$ cat src/rtl/matrix_key_scanner.sv
// Row-scanning keypad reader: drives one row low at a time, samples the columns,
// debounces whole frames and reports one key code per press with press/release pulses.
`timescale 1ns/1ps
module matrix_key_scanner #(
    parameter int ROWS  = 4,
    parameter int COLS  = 4,
    parameter int DIV_W = 16,
    parameter int DEB_N = 3,
    localparam int KEY_W = (ROWS * COLS > 1) ? $clog2(ROWS * COLS) : 1
) (
    input  logic             clk,
    input  logic             rst_n,
    input  logic [COLS-1:0]  COLUNA,
    output logic [ROWS-1:0]  LINHA,
    output logic [KEY_W-1:0] key_code,
    output logic             key_valid,
    output logic             key_held,
    output logic             key_release
);

    localparam int RW = (ROWS > 1) ? $clog2(ROWS) : 1;
    localparam int CW = $clog2(DEB_N + 1);

    typedef enum logic [1:0] {
        IDLE,
        DEB_PRESS,
        PRESSED,
        DEB_REL
    } state_t;

    logic [COLS-1:0]            r_col_meta;
    logic [COLS-1:0]            r_col_sync;
    logic [DIV_W-1:0]           r_div;
    logic [RW-1:0]              r_row;
    logic [ROWS-1:0]            r_linha;
    logic [ROWS-1:0][COLS-1:0]  r_rows;

    state_t                     r_state;
    logic [CW-1:0]              r_cnt;
    logic [KEY_W-1:0]           r_cand;
    logic [KEY_W-1:0]           r_code;
    logic                       r_valid;
    logic                       r_held;
    logic                       r_release;

    logic                       w_tick;
    logic                       w_row_last;
    logic                       w_eval;
    logic [ROWS-1:0][COLS-1:0]  w_frame;
    logic                       w_cand_found;
    logic [KEY_W-1:0]           w_cand_code;
    logic                       w_same_key;
    logic [CW-1:0]              w_cnt_inc;
    logic                       w_cnt_done;

    always_ff @(posedge clk) begin
        if (!rst_n) begin
            r_col_meta <= '1;
            r_col_sync <= '1;
        end else begin
            r_col_meta <= COLUNA;
            r_col_sync <= r_col_meta;
        end
    end

    assign w_tick     = (r_div == '1);
    assign w_row_last = (r_row == RW'(ROWS - 1));
    assign w_eval     = w_tick && w_row_last;

    always_ff @(posedge clk) begin
        if (!rst_n) begin
            r_div   <= '0;
            r_row   <= '0;
            r_linha <= '1;
            r_rows  <= '0;
        end else begin
            r_div   <= r_div + 1'b1;
            r_linha <= ~(ROWS'(1) << r_row);
            if (w_tick) begin
                r_rows[r_row] <= ~r_col_sync;
                r_row         <= w_row_last ? '0 : r_row + 1'b1;
            end
        end
    end

    // The last row of a frame is taken straight from the synchronizer, not from storage.
    always_comb begin
        w_frame           = r_rows;
        w_frame[ROWS-1]   = ~r_col_sync;
    end

    always_comb begin
        w_cand_found = 1'b0;
        w_cand_code  = '0;
        for (int unsigned r = 0; r < ROWS; r++) begin
            for (int unsigned c = 0; c < COLS; c++) begin
                if (!w_cand_found && w_frame[r][c]) begin
                    w_cand_found = 1'b1;
                    w_cand_code  = KEY_W'(r * COLS + c);
                end
            end
        end
    end

    assign w_same_key = w_cand_found && (w_cand_code == r_code);
    assign w_cnt_inc  = (r_cnt >= CW'(DEB_N)) ? r_cnt : r_cnt + 1'b1;
    assign w_cnt_done = (w_cnt_inc == CW'(DEB_N));

    always_ff @(posedge clk) begin
        if (!rst_n) begin
            r_state   <= IDLE;
            r_cnt     <= '0;
            r_cand    <= '0;
            r_code    <= '0;
            r_valid   <= 1'b0;
            r_held    <= 1'b0;
            r_release <= 1'b0;
        end else begin
            r_valid   <= 1'b0;
            r_release <= 1'b0;
            if (w_eval) begin
                case (r_state)
                    IDLE: begin
                        if (w_cand_found) begin
                            r_cand <= w_cand_code;
                            r_cnt  <= CW'(1);
                            if (DEB_N <= 1) begin
                                r_code  <= w_cand_code;
                                r_valid <= 1'b1;
                                r_held  <= 1'b1;
                                r_state <= PRESSED;
                            end else begin
                                r_state <= DEB_PRESS;
                            end
                        end
                    end
                    DEB_PRESS: begin
                        if (!w_cand_found) begin
                            r_cnt   <= '0;
                            r_state <= IDLE;
                        end else if (w_cand_code == r_cand) begin
                            r_cnt <= w_cnt_inc;
                            if (w_cnt_done) begin
                                r_code  <= r_cand;
                                r_valid <= 1'b1;
                                r_held  <= 1'b1;
                                r_state <= PRESSED;
                            end
                        end else begin
                            r_cand <= w_cand_code;
                            r_cnt  <= CW'(1);
                        end
                    end
                    PRESSED: begin
                        if (!w_same_key) begin
                            r_cnt <= CW'(1);
                            if (DEB_N <= 1) begin
                                r_cnt     <= '0;
                                r_release <= 1'b1;
                                r_held    <= 1'b0;
                                r_state   <= IDLE;
                            end else begin
                                r_state <= DEB_REL;
                            end
                        end
                    end
                    DEB_REL: begin
                        if (w_same_key) begin
                            r_state <= PRESSED;
                        end else begin
                            r_cnt <= w_cnt_inc;
                            if (w_cnt_done) begin
                                r_cnt     <= '0;
                                r_release <= 1'b1;
                                r_held    <= 1'b0;
                                r_state   <= IDLE;
                            end
                        end
                    end
                    default: r_state <= IDLE;
                endcase
            end
        end
    end

    assign LINHA       = r_linha;
    assign key_code    = r_code;
    assign key_valid   = r_valid;
    assign key_held    = r_held;
    assign key_release = r_release;

endmodule

$ cat config.mk
export PLATFORM = asap7
export DESIGN_NAME = matrix_key_scanner
export DESIGN_NICKNAME = d
export VERILOG_FILES = /design/src/rtl/matrix_key_scanner.sv
export SDC_FILE = /design/constraint.sdc
export NUM_CORES = 1
export LEC_CHECK = 0
export CAP_MARGIN = 5
export CORE_UTILIZATION = 60
export CORNER = WC
export DETAILED_ROUTE_END_ITERATION = 12
export DONT_BUFFER_PORTS = 1
export GPL_TIMING_DRIVEN = 0
export PLACE_DENSITY = 0.78
export SYNTH_ARGS = -nofsm -noshare
export SYNTH_HDL_FRONTEND = slang
export SYNTH_SLANG_ARGS = --single-unit
$ cat constraint.sdc
# times in ps, capacitances in fF
create_clock -name clk -period 870 [get_ports clk]
set_clock_uncertainty 5 [all_clocks]
set_input_delay 261 -clock clk [delete_from_list [all_inputs] [get_ports clk]]
set_output_delay 261 -clock clk [all_outputs]
set_load 1 [all_outputs]
==> summary.txt, run 1 <==
Timing
  – RSZ-0062 raised after global routing: false
  – # setup viols final: 0
  – Slew margin rel.: 72.7%
  – Fin Hold WS: 57.7 ps
  – Worst slew pin tran: 87.5 ps
  – Final period utilization: 94.6%
  – Min Tclk post-route: 823 ps
  – Max Clk Rate: 1.21 GHz
  – Max-slew violation count: 0
  – Setup TNS: 0 ps
  – Fin. Hold Viols: 0

Finish
  – Final core utilization: 67.1%
  – Fraction of layout cells with a size suffix above 1: 36.9%
  – P&R area growth vs syn: 7.97%
  – Net count reported at finish: 321
  – Ant. Diodes: 0

Critical path
  – Worst setup SP type: register
  – Worst path cell trace: OR5x1, OR5x1, OR4x1, OR3x1, OR2x2, BUFx6f, OR3x1, OR4x1, BUFx3, NAND2x1, OA211x2, BUFx3
  – Worst Path Required: 937 ps
  – Buf/Inv on CP: 3
  – Max FO, Critical Path: 10
  – Critical path type: reg -> reg
  – CP endpoint kind: register
  – Crit-path leading delay family: simple AND/OR/NAND/NOR gates
  – Crit-path slowest cell: DFFHQNx1
  – Worst path arrival time: 890 ps
  – Peak per-stage delay on the critical path: 110 ps

Clock tree
  – Clock root buffer: BUFx2
  – Skew-Pair Late Insertion Delay: 91 ps
  – Clock-pin slew on the worst setup and hold paths: 43 ps
  – Num CTS Buffers: 9
  – Clock H-tree levels: 3
  – CTS Sinks: 57
  – Setup Buffers After CTS: 0
  – CTS Hold Bufs: 0
  – CTS tree: done
  – CTS max path bufs: 2
  – Post-CTS Resized: 0

Routing
  – DR vias: 2,405
  – Post-DR vias/cell: 6.36
  – Final WL: 563 um
  – Routed len/inst: 1.49 um
  – DRT antenna net count: 0
  – DRT Pass-1 Iters: 4
  – Remaining DRCs: 0
  – M3 Wirelength: 275 um
  – DRT iter0 DRCs: 27
  – M2 wire length: 235 um
  – M4 Wirelength: 40 um

Place
  – DPL Wire Length: 404 um
  – Placer congestion estimate: 0.525
  – Number of I/O port buffers: 0

Synthesis
  – Synth Register Bits: 57
  – Post-synthesis sequential area ratio: 42.4%
  – Synth Net Count: 310
  – Area share of the largest cell type after synthesis: 42.4%
  – Distinct cells, synth: 28
  – Synthesized instance count: 304
  – Ys Warns: 1
  – Avg Cell Area, Syn: 0.129 sq um
  – Syn Std Cell Area: 39.2 sq um
  – Area leader, netlist: DFFHQNx1
  – Cells taking the most area after synthesis: DFFHQNx1, NAND2x1, OA211x2, BUFx2, AND3x1

Global routing
  – Largest net degree at the start of global routing: 11
  – Vias in the first global route: 2,246
  – Gr usage total: 7.43%
  – Remaining global-route overflow: 0
  – Global-route wire length before repair: 945 um

Hold path
  – Worst Hold Class: reg -> reg

Power and ir drop
  – Leakage power total: 582 nW
  – Max IR drop VDD: 0.804 mV
  – Pwr/cell area: 2580 mW/mm^2

Floorplan
  – Core ar.: 63.0 sq um
  – Die X: 10.1 um
  – Die footprint: 102 sq um
  – Initial core utilization: 62.2%
  – Die Span Y: 10.1 um
  – # rows: 29
  – Ports: 17

Status
  – Status: complete, no violations

Flow run
  – Max-cap violations: 0
-- cells in the mapped netlist --
master	count
OAI22x1	1
OR3x1	15
OA21x2	6
AO221x1	1
OR5x1	4
NAND3x1	1
AND2x2	16
OR4x1	7
AO21x1	6
OA211x2	22
AOI21x1	2
INVx1	31
AO32x1	2
BUFx6f	1
XNOR2x2	9
AND5x1	1
NAND2x1	36
NOR2x1	6
OAI21x1	9
NOR3x1	1
BUFx3	6
AND3x1	17
XOR2x2	3
OR2x2	12
DFFHQNx1	57
AND4x1	5
BUFx2	26
OA22x2	1
-- registers in the layout, indices dropped and copies added (netlist names) --
register,count
LINHA,4
key_code,4
key_held,1
key_release,1
key_valid,1
r_cand,4
r_cnt,2
r_col_meta,4
r_col_sync,4
r_div,16
r_row,2
r_rows,12
r_state,2
-- where the power goes --
part           internal (mW)  leakage (nW)  switching (mW)
registers             0.0613           153        0.000740
logic                0.00356           407         0.00334
clock network         0.0188          21.3          0.0207
-- kinds of logic after synthesis --
group | count (synthesis) | synth area share (%)
AND/OR/NAND/NOR | 121 | 28.2
buffers and inverters | 64 | 10.0
flip-flops | 57 | 42.4
AO/OA/AOI/OAI | 50 | 14.4
XOR/XNOR | 12 | 4.91
-- per-layer routing --
layer  GRT usage, %  share of wire [%]  vias up
M7                0                  0        -
M6                0                  0        0
M5             2.37                2.1        0
M4             3.41                7.1       16
M3             14.9                 49       88
M2             15.6                 42     1275
M1                -                  -     1026
-- worst register-to-register path, delay by kind of cell (launching register included) --
family | cells | stage delay (ps)
AND/OR/NAND/NOR | 8 | 551
flip-flops | 1 | 110
buffers and inverters | 3 | 98
AO/OA/AOI/OAI | 1 | 41
-- per-stage QoR --
stage	power, mW	worst slack [ps]	area, sq um	std cells
after floorplan	0.0711	101	39.2	304
after global placement	0.0720	66.7	40.9	362
after detailed placement	0.0720	58.8	40.9	362
after CTS	0.110	49.1	42.3	378
after global routing	0.112	27.9	42.3	378
final	0.109	46.9	42.3	378
-- path summary, 6_finish.rpt --
kind,slack [ps],depth (start not counted),endpoint,start
max,47,12,key_code[1],r_div[0]
min,58,1,r_col_sync[0],r_col_meta[0]
max reg2reg,47,12,key_code[1],r_div[0]
min reg2reg,58,1,r_col_sync[0],r_col_meta[0]
-- layout by cell type (no fill, tap or decap), types with 2 or more instances in the layout --
| cell | instances |
|---|---|
| BUFx3 | 6 |
| NOR2x1 | 6 |
| AND3x1 | 17 |
| NAND2x1 | 36 |
| AOI21x1 | 2 |
| OA21x2 | 6 |
| OAI21x1 | 9 |
| BUFx4f | 3 |
| OR4x1 | 7 |
| XOR2x2 | 3 |
| OR3x1 | 15 |
| OR2x2 | 12 |
| OR5x1 | 4 |
| INVx1 | 31 |
| OA211x2 | 22 |
| AND4x1 | 5 |
| BUFx2 | 37 |
| AO21x1 | 6 |
| AND2x2 | 16 |
| AO32x1 | 2 |
| DFFHQNx1 | 57 |
| XNOR2x2 | 9 |
-- layout make-up --
class / instances / area [sq um]
clock buffers: 15 / 1.36
well taps: 58 / 1.69
inverters: 31 / 1.36
clock inverters: 1 / 0.0729
plain buffers: 33 / 2.57
multi-input cells: 183 / 18.6
flip-flops and latches: 57 / 16.6
fillers: 356 / 20.7
Note: power is estimated with default switching activity, not from simulation.
==> inputs of run 2 (changes only) <==
- BUFFER_PORTS_ARGS: default -> -buffer_cell BUFx4_ASAP7_75t_R
- DONT_BUFFER_PORTS: 1 -> default
- PLACE_DENSITY: 0.78 -> 0.81
==> run 2 against run 1 <==
Net effect: clock-buffer cell count shrank 2; via count grew 2.8%; combinational power grew 8.3%; fmax grew 1.0%; final cell count grew 3.4%; global-route usage is essentially flat; design area grew 3.1%; register-to-register slack gained 8 ps; core utilization grew 2.1 points; non-clock buffer count grew 16; power shrank 3.6%.
==> summary.txt, run 2 (synthesis gave the netlist of run 1 again) <==
Critical path
  – Max FO, Critical Path: 10 (unchanged)
  – Worst path arrival time: 880 ps (-9 ps)
  – Worst Path Required: 936 ps (about the same)
  – Worst Setup SP: r_div[0]
  – Worst setup SP type: register
  – FF-to-FF Start: r_div[0]
  – CP endpoint kind: register
  – Critical path type: reg -> reg

Routing
  – DRT Pass-1 Iters: 3 (-1)
  – Remaining DRCs: 0 (unchanged)
  – Routed len/inst: 1.47 um (-1.4%)
  – M2 wire length: 243 um (+3.4%)
  – M4 Wirelength: 40 um (unchanged)
  – DRT iter0 DRCs: 54 (+100%)
  – DRT antenna net count: 0 (unchanged)
  – M3 Wirelength: 274 um (-0.36%)
  – DR vias: 2,472 (+2.8%)
  – Final WL: 574 um (+2.0%)
  – Post-DR vias/cell: 6.32 (-0.63%)

Global routing
  – Global-route wire length before repair: 957 um (+1.3%)
  – Vias in the first global route: 2,303 (+2.5%)
  – Largest net degree at the start of global routing: 11 (unchanged)
  – Remaining global-route overflow: 0 (unchanged)
  – Gr usage total: 7.39% (-0.037 points)

Timing
  – RSZ-0062 raised after global routing: false
  – Final period utilization: 93.7% (-0.95 points)
  – Min Tclk post-route: 815 ps (-8.26 ps)
  – Setup TNS: 0 ps (unchanged)
  – Fin. Hold Viols: 0 (unchanged)
  – Max-slew violation count: 0 (unchanged)
  – Worst slew pin tran: 91.1 ps (+3.56 ps)
  – Max Clk Rate: 1.23 GHz (+1.0%)
  – Slew margin rel.: 71.5% (-1.1 points)
  – # setup viols final: 0 (unchanged)

Power and ir drop
  – Pwr/cell area: 2410 mW/mm^2 (-6.5%)
  – Max IR drop VDD: 0.603 mV (-25%)
  – Leakage power total: 623 nW (+7.1%)

Finish
  – Most frequent cells in the layout: DFFHQNx1, BUFx2, NAND2x1, INVx1, OA211x2
  – Multi-input gate area: 18.6 sq um (unchanged)
  – P&R area growth vs syn: 11.4%
  – Largest registers: r_div (16), r_rows (12)
  – Final instance area: 43.6 sq um (+3.1%)
  – Ant. Diodes: 0 (unchanged)
  – Register area: 16.6 sq um (unchanged)
  – Max FFs per register: 16 (unchanged)
  – Leading cell type in the layout, fill and taps excluded: DFFHQNx1
  – # fillers: 348 (-2.2%)
  – Fraction of layout cells with a size suffix above 1: 39.3% (+2.5 points)
  – Largest reg by FF count: r_div
  – Net count reported at finish: 337 (+5.0%)

Floorplan
  – Die footprint: 102 sq um (unchanged)
  – Ports: 17 (unchanged)
  – Initial core utilization: 62.2% (unchanged)
  – Die Span Y: 10.1 um (unchanged)
  – # rows: 29 (unchanged)
  – Core ar.: 63.0 sq um (unchanged)
  – Die X: 10.1 um (unchanged)

Flow run
  – Max-cap violations: 0 (unchanged)

Clock tree
  – CTS Sinks: 57 (unchanged)
  – Clock H-tree levels: 3 (unchanged)
  – Setup Buffers After CTS: 0 (unchanged)
  – CTS tree: done
  – Num CTS Buffers: 9 (unchanged)
  – Clock root buffer: BUFx2
  – CTS max path bufs: 2 (unchanged)
  – Skew-Pair Late Insertion Delay: 89 ps (-2 ps)
  – Clock-pin slew on the worst setup and hold paths: 41 ps (-2 ps)
  – CTS Hold Bufs: 0 (unchanged)
  – Post-CTS Resized: 0 (unchanged)

Hold path
  – Critical hold path startpoint: r_col_meta[0]
  – Worst Hold Class: reg -> reg

Place
  – Number of I/O port buffers: 16 (+16)
  – Placer congestion estimate: 0.573 (+9.2%)
  – Dpl cell area: 42.5 sq um (+4.0%)
  – DPL Wire Length: 412 um (+2.1%)

Status
  – Status: complete, no violations
-- run 2: path summary, 6_finish.rpt --
kind                    to  slack (ps)  cells after the start
max            key_code[1]          55                     12
min reg2reg  r_col_sync[0]          57                      1
min          r_col_sync[0]          57                      1
max reg2reg    key_code[1]          55                     12
-- run 2: per-layer routing --
layer	track usage, %	share of wire (%)
M7	0	0
M6	0	0
M5	2.92	2.8
M4	2.72	7.0
M3	14.4	48
M2	16.2	42
-- run 2: critical path, cell delays in order (launching register included) --
cell and delay (ps):
DFFHQNx1 108, OR5x1 99, OR5x1 104, OR4x1 82, OR3x1 62, OR2x2 43, BUFx6f 32, OR3x1 69
OR4x1 64, BUFx3 41, NAND2x1 19, OA211x2 41, BUFx3 24
-- run 2: layout make-up --
| class | instances | area share [%] |
|---|---|---|
| inverters | 31 | 3.11 |
| clock buffers | 13 | 2.57 |
| multi-input cells | 183 | 42.7 |
| well taps | 58 | 3.88 |
| repair buffers | 16 | 3.74 |
| plain buffers | 33 | 5.88 |
| flip-flops and latches | 57 | 38.1 |
-- run 2: power breakdown --
group	leakage (nW)	total [mW]	switching, mW	internal, mW
Combinational	453	0.00792	0.00344	0.00403
Clock	16.5	0.0350	0.0198	0.0152
Sequential	153	0.0622	0.000731	0.0613
-- run 2: through the flow --
stage | total power, mW | util [%] | hold WS, ps | setup slack, ps | cells
final | 0.105 | 69.2 | 56.8 | 55.2 | 391
after global routing | 0.108 | 69.2 | 60.4 | 33.3 | 391
after CTS | 0.105 | 69.2 | 57.7 | 59.1 | 391
after detailed placement | 0.0726 | 67.5 | 63.0 | 64.8 | 378
after global placement | 0.0725 | 67.5 | 62.5 | 66.0 | 378
after floorplan | 0.0711 | - | 62.4 | 101 | 304
==> inputs of run 3 (changes only) <==
- TNS_END_PERCENT: default -> 5
- clock period: 870 -> 810 ps (I/O delays scaled with it)
==> run 3 against run 2 <==
Net effect: register-to-register slack got worse by 32 ps; clock power is 7.7% higher; wire length increased by 0.35%; final cell count rose by 1.0%; sequential power increased by 7.1%; fmax rose by 3.6%; die area unchanged; first-iteration DRC count grew 9.3%; critical path type unchanged; largest power group unchanged.
==> summary.txt, run 3 (synthesis gave the netlist of run 1 again) <==
Floorplan
  – Ports: 17 (unchanged)
  – Die footprint: 102 sq um (unchanged)
  – Die X: 10.1 um (unchanged)
  – # rows: 29 (unchanged)
  – Initial core utilization: 62.2% (unchanged)
  – Die Span Y: 10.1 um (unchanged)
  – Core ar.: 63.0 sq um (unchanged)

Critical path
  – Worst Path Required: 876 ps (-60 ps)
  – Peak per-stage delay on the critical path: 100 ps (-9 ps)
  – FF-to-FF Start: r_div[3]
  – R2R Setup Slk: 23 ps (-32 ps)
  – Worst setup SP type: register
  – Worst Setup SP: r_div[3]
  – Crit-path slowest cell: OR5x1
  – Buf/Inv on CP: 3 (unchanged)
  – Worst path arrival time: 852 ps (-28 ps)
  – Max FO, Critical Path: 10 (unchanged)
  – Critical path type: reg -> reg
  – Worst path cell trace: OR5x1, OR5x1, OR4x1, OR3x1, OR2x2, BUFx6f, OR3x1, OR4x1, BUFx3, NAND2x1, OA211x2, BUFx3
  – CP endpoint kind: register
  – Crit-path leading delay family: simple AND/OR/NAND/NOR gates

Hold path
  – Worst Hold Class: reg -> reg
  – Critical hold path startpoint: r_col_meta[0]

Finish
  – Leading cell type in the layout, fill and taps excluded: DFFHQNx1
  – Largest registers: r_div (16), r_rows (12)
  – P&R area growth vs syn: 12.1%
  – Max FFs per register: 16 (unchanged)
  – Fraction of layout cells with a size suffix above 1: 40.1% (+0.72 points)
  – Net count reported at finish: 341 (+1.2%)
  – Largest reg by FF count: r_div
  – Ant. Diodes: 0 (unchanged)
  – # fillers: 351 (+0.86%)
  – Most frequent cells in the layout: DFFHQNx1, BUFx2, NAND2x1, INVx1, OA211x2

Flow run
  – Max-cap violations: 0 (unchanged)

Global routing
  – Largest net degree at the start of global routing: 11 (unchanged)
  – Gr usage total: 7.40% (+0.014 points)
  – Vias in the first global route: 2,305 (+0.087%)
  – Remaining global-route overflow: 0 (unchanged)
  – Global-route wire length before repair: 959 um (+0.21%)

Timing
  – # setup viols final: 0 (unchanged)
  – Slew margin rel.: 72.5% (+0.96 points)
  – Max-slew violation count: 0 (unchanged)
  – Min Tclk post-route: 787 ps (-28.2 ps)
  – Worst slew pin tran: 88.0 ps (-3.08 ps)
  – RSZ-0062 raised after global routing: false
  – Max Clk Rate: 1.27 GHz (+3.6%)
  – Final period utilization: 97.1% (+3.5 points)
  – Setup TNS: 0 ps (unchanged)
  – Fin. Hold Viols: 0 (unchanged)

Clock tree
  – Skew-Pair Late Insertion Delay: 89 ps (about the same)
  – CTS tree: done
  – Clock H-tree levels: 3 (unchanged)
  – Clock-pin slew on the worst setup and hold paths: 42 ps (about the same)
  – Post-CTS Resized: 0 (unchanged)
  – Clock root buffer: BUFx2
  – Num CTS Buffers: 9 (unchanged)
  – CTS Sinks: 57 (unchanged)
  – CTS max path bufs: 2 (unchanged)

Status
  – Status: complete, no violations

Power and ir drop
  – Switching share of power: 22.9% (+0.083 points)
  – Reg power frac: 58.8% (-0.4 points)
  – Int Pwr: 86.6 uW (+7.6%)
  – Pwr/cell area: 2580 mW/mm^2 (+7.0%)
  – Leakage power total: 628 nW (+0.82%)
  – Max IR drop VDD: 0.645 mV (+7.0%)
  – Design Power: 113 uW (+7.7%)
  – Comb power frac: 7.8% (+0.3 points)
  – Net Sw Power: 25.9 uW (+8.1%)
  – Clk pwr share: 33.3% (about the same)

Place
  – Placer congestion estimate: 0.573 (unchanged)
  – DPL Wire Length: 412 um (unchanged)
  – Number of I/O port buffers: 16 (unchanged)

Routing
  – DRT iter0 DRCs: 59 (+9.3%)
  – Final WL: 576 um (+0.35%)
  – Routed len/inst: 1.46 um (-0.67%)
  – M4 Wirelength: 43 um (+7.5%)
  – M3 Wirelength: 273 um (-0.36%)
  – DR vias: 2,489 (+0.69%)
  – Remaining DRCs: 0 (unchanged)
  – DRT antenna net count: 0 (unchanged)
  – M2 wire length: 244 um (+0.41%)
  – Post-DR vias/cell: 6.30 (-0.33%)
  – DRT Pass-1 Iters: 4 (+1)
run 3: final timing paths:
check / endpoint / cells past startpoint
max: key_code[1] / 12
min reg2reg: r_col_sync[0] / 1
min: r_col_sync[0] / 1
max reg2reg: key_code[1] / 12
run 3: area by class of cell:
class | count | area [sq um] | area share, %
multi-input cells | 183 | 18.6 | 42.4
flip-flops and latches | 57 | 16.6 | 37.8
clock buffers | 13 | 1.12 | 2.56
well taps | 58 | 1.69 | 3.85
inverters | 31 | 1.36 | 3.09
plain buffers | 33 | 2.57 | 5.84
repair buffers | 20 | 1.92 | 4.38
run 3: routing by layer:
metal,up-vias,part of all wire [%],GRT usage (%)
M7,-,0,0
M6,0,0,0
M5,0,2.8,2.92
M4,19,7.5,2.72
M3,87,47,14.4
M2,1320,42,16.2
M1,1063,-,-
run 3: what timing repair did:
action                     in CTS  in global routing
gates cloned                    0                  0
setup endpoints to repair       4                  4
pin swaps                       0                  1
setup buffers                   1                  3
hold buffers                    0                  0
run 3: power by group through the flow:
| stage | Clock, mW | Sequential [mW] | Combinational [mW] |
|---|---|---|---|
| finish | 0.0377 | 0.0666 | 0.00888 |
| global route | 0.0402 | 0.0666 | 0.00920 |
| CTS | 0.0380 | 0.0667 | 0.00862 |
| detailed placement | 0 | 0.0695 | 0.00842 |
| global placement | 0 | 0.0695 | 0.00838 |
| floorplan | 0 | 0.0693 | 0.00702 |
run 3: metrics by stage:
step | util (%) | cell area (sq um) | worst slack (ps) | hold WS (ps) | instances
floorplan | - | 39.2 | 41.0 | 62.4 | 304
detailed placement | 67.5 | 42.5 | 4.78 | 63.0 | 378
finish | 69.7 | 43.9 | 23.4 | 57.4 | 395
CTS | 69.4 | 43.7 | 0.859 | 57.7 | 392
global route | 69.7 | 43.9 | 0.604 | 60.4 | 395
global placement | 67.5 | 42.5 | 6.03 | 62.5 | 378
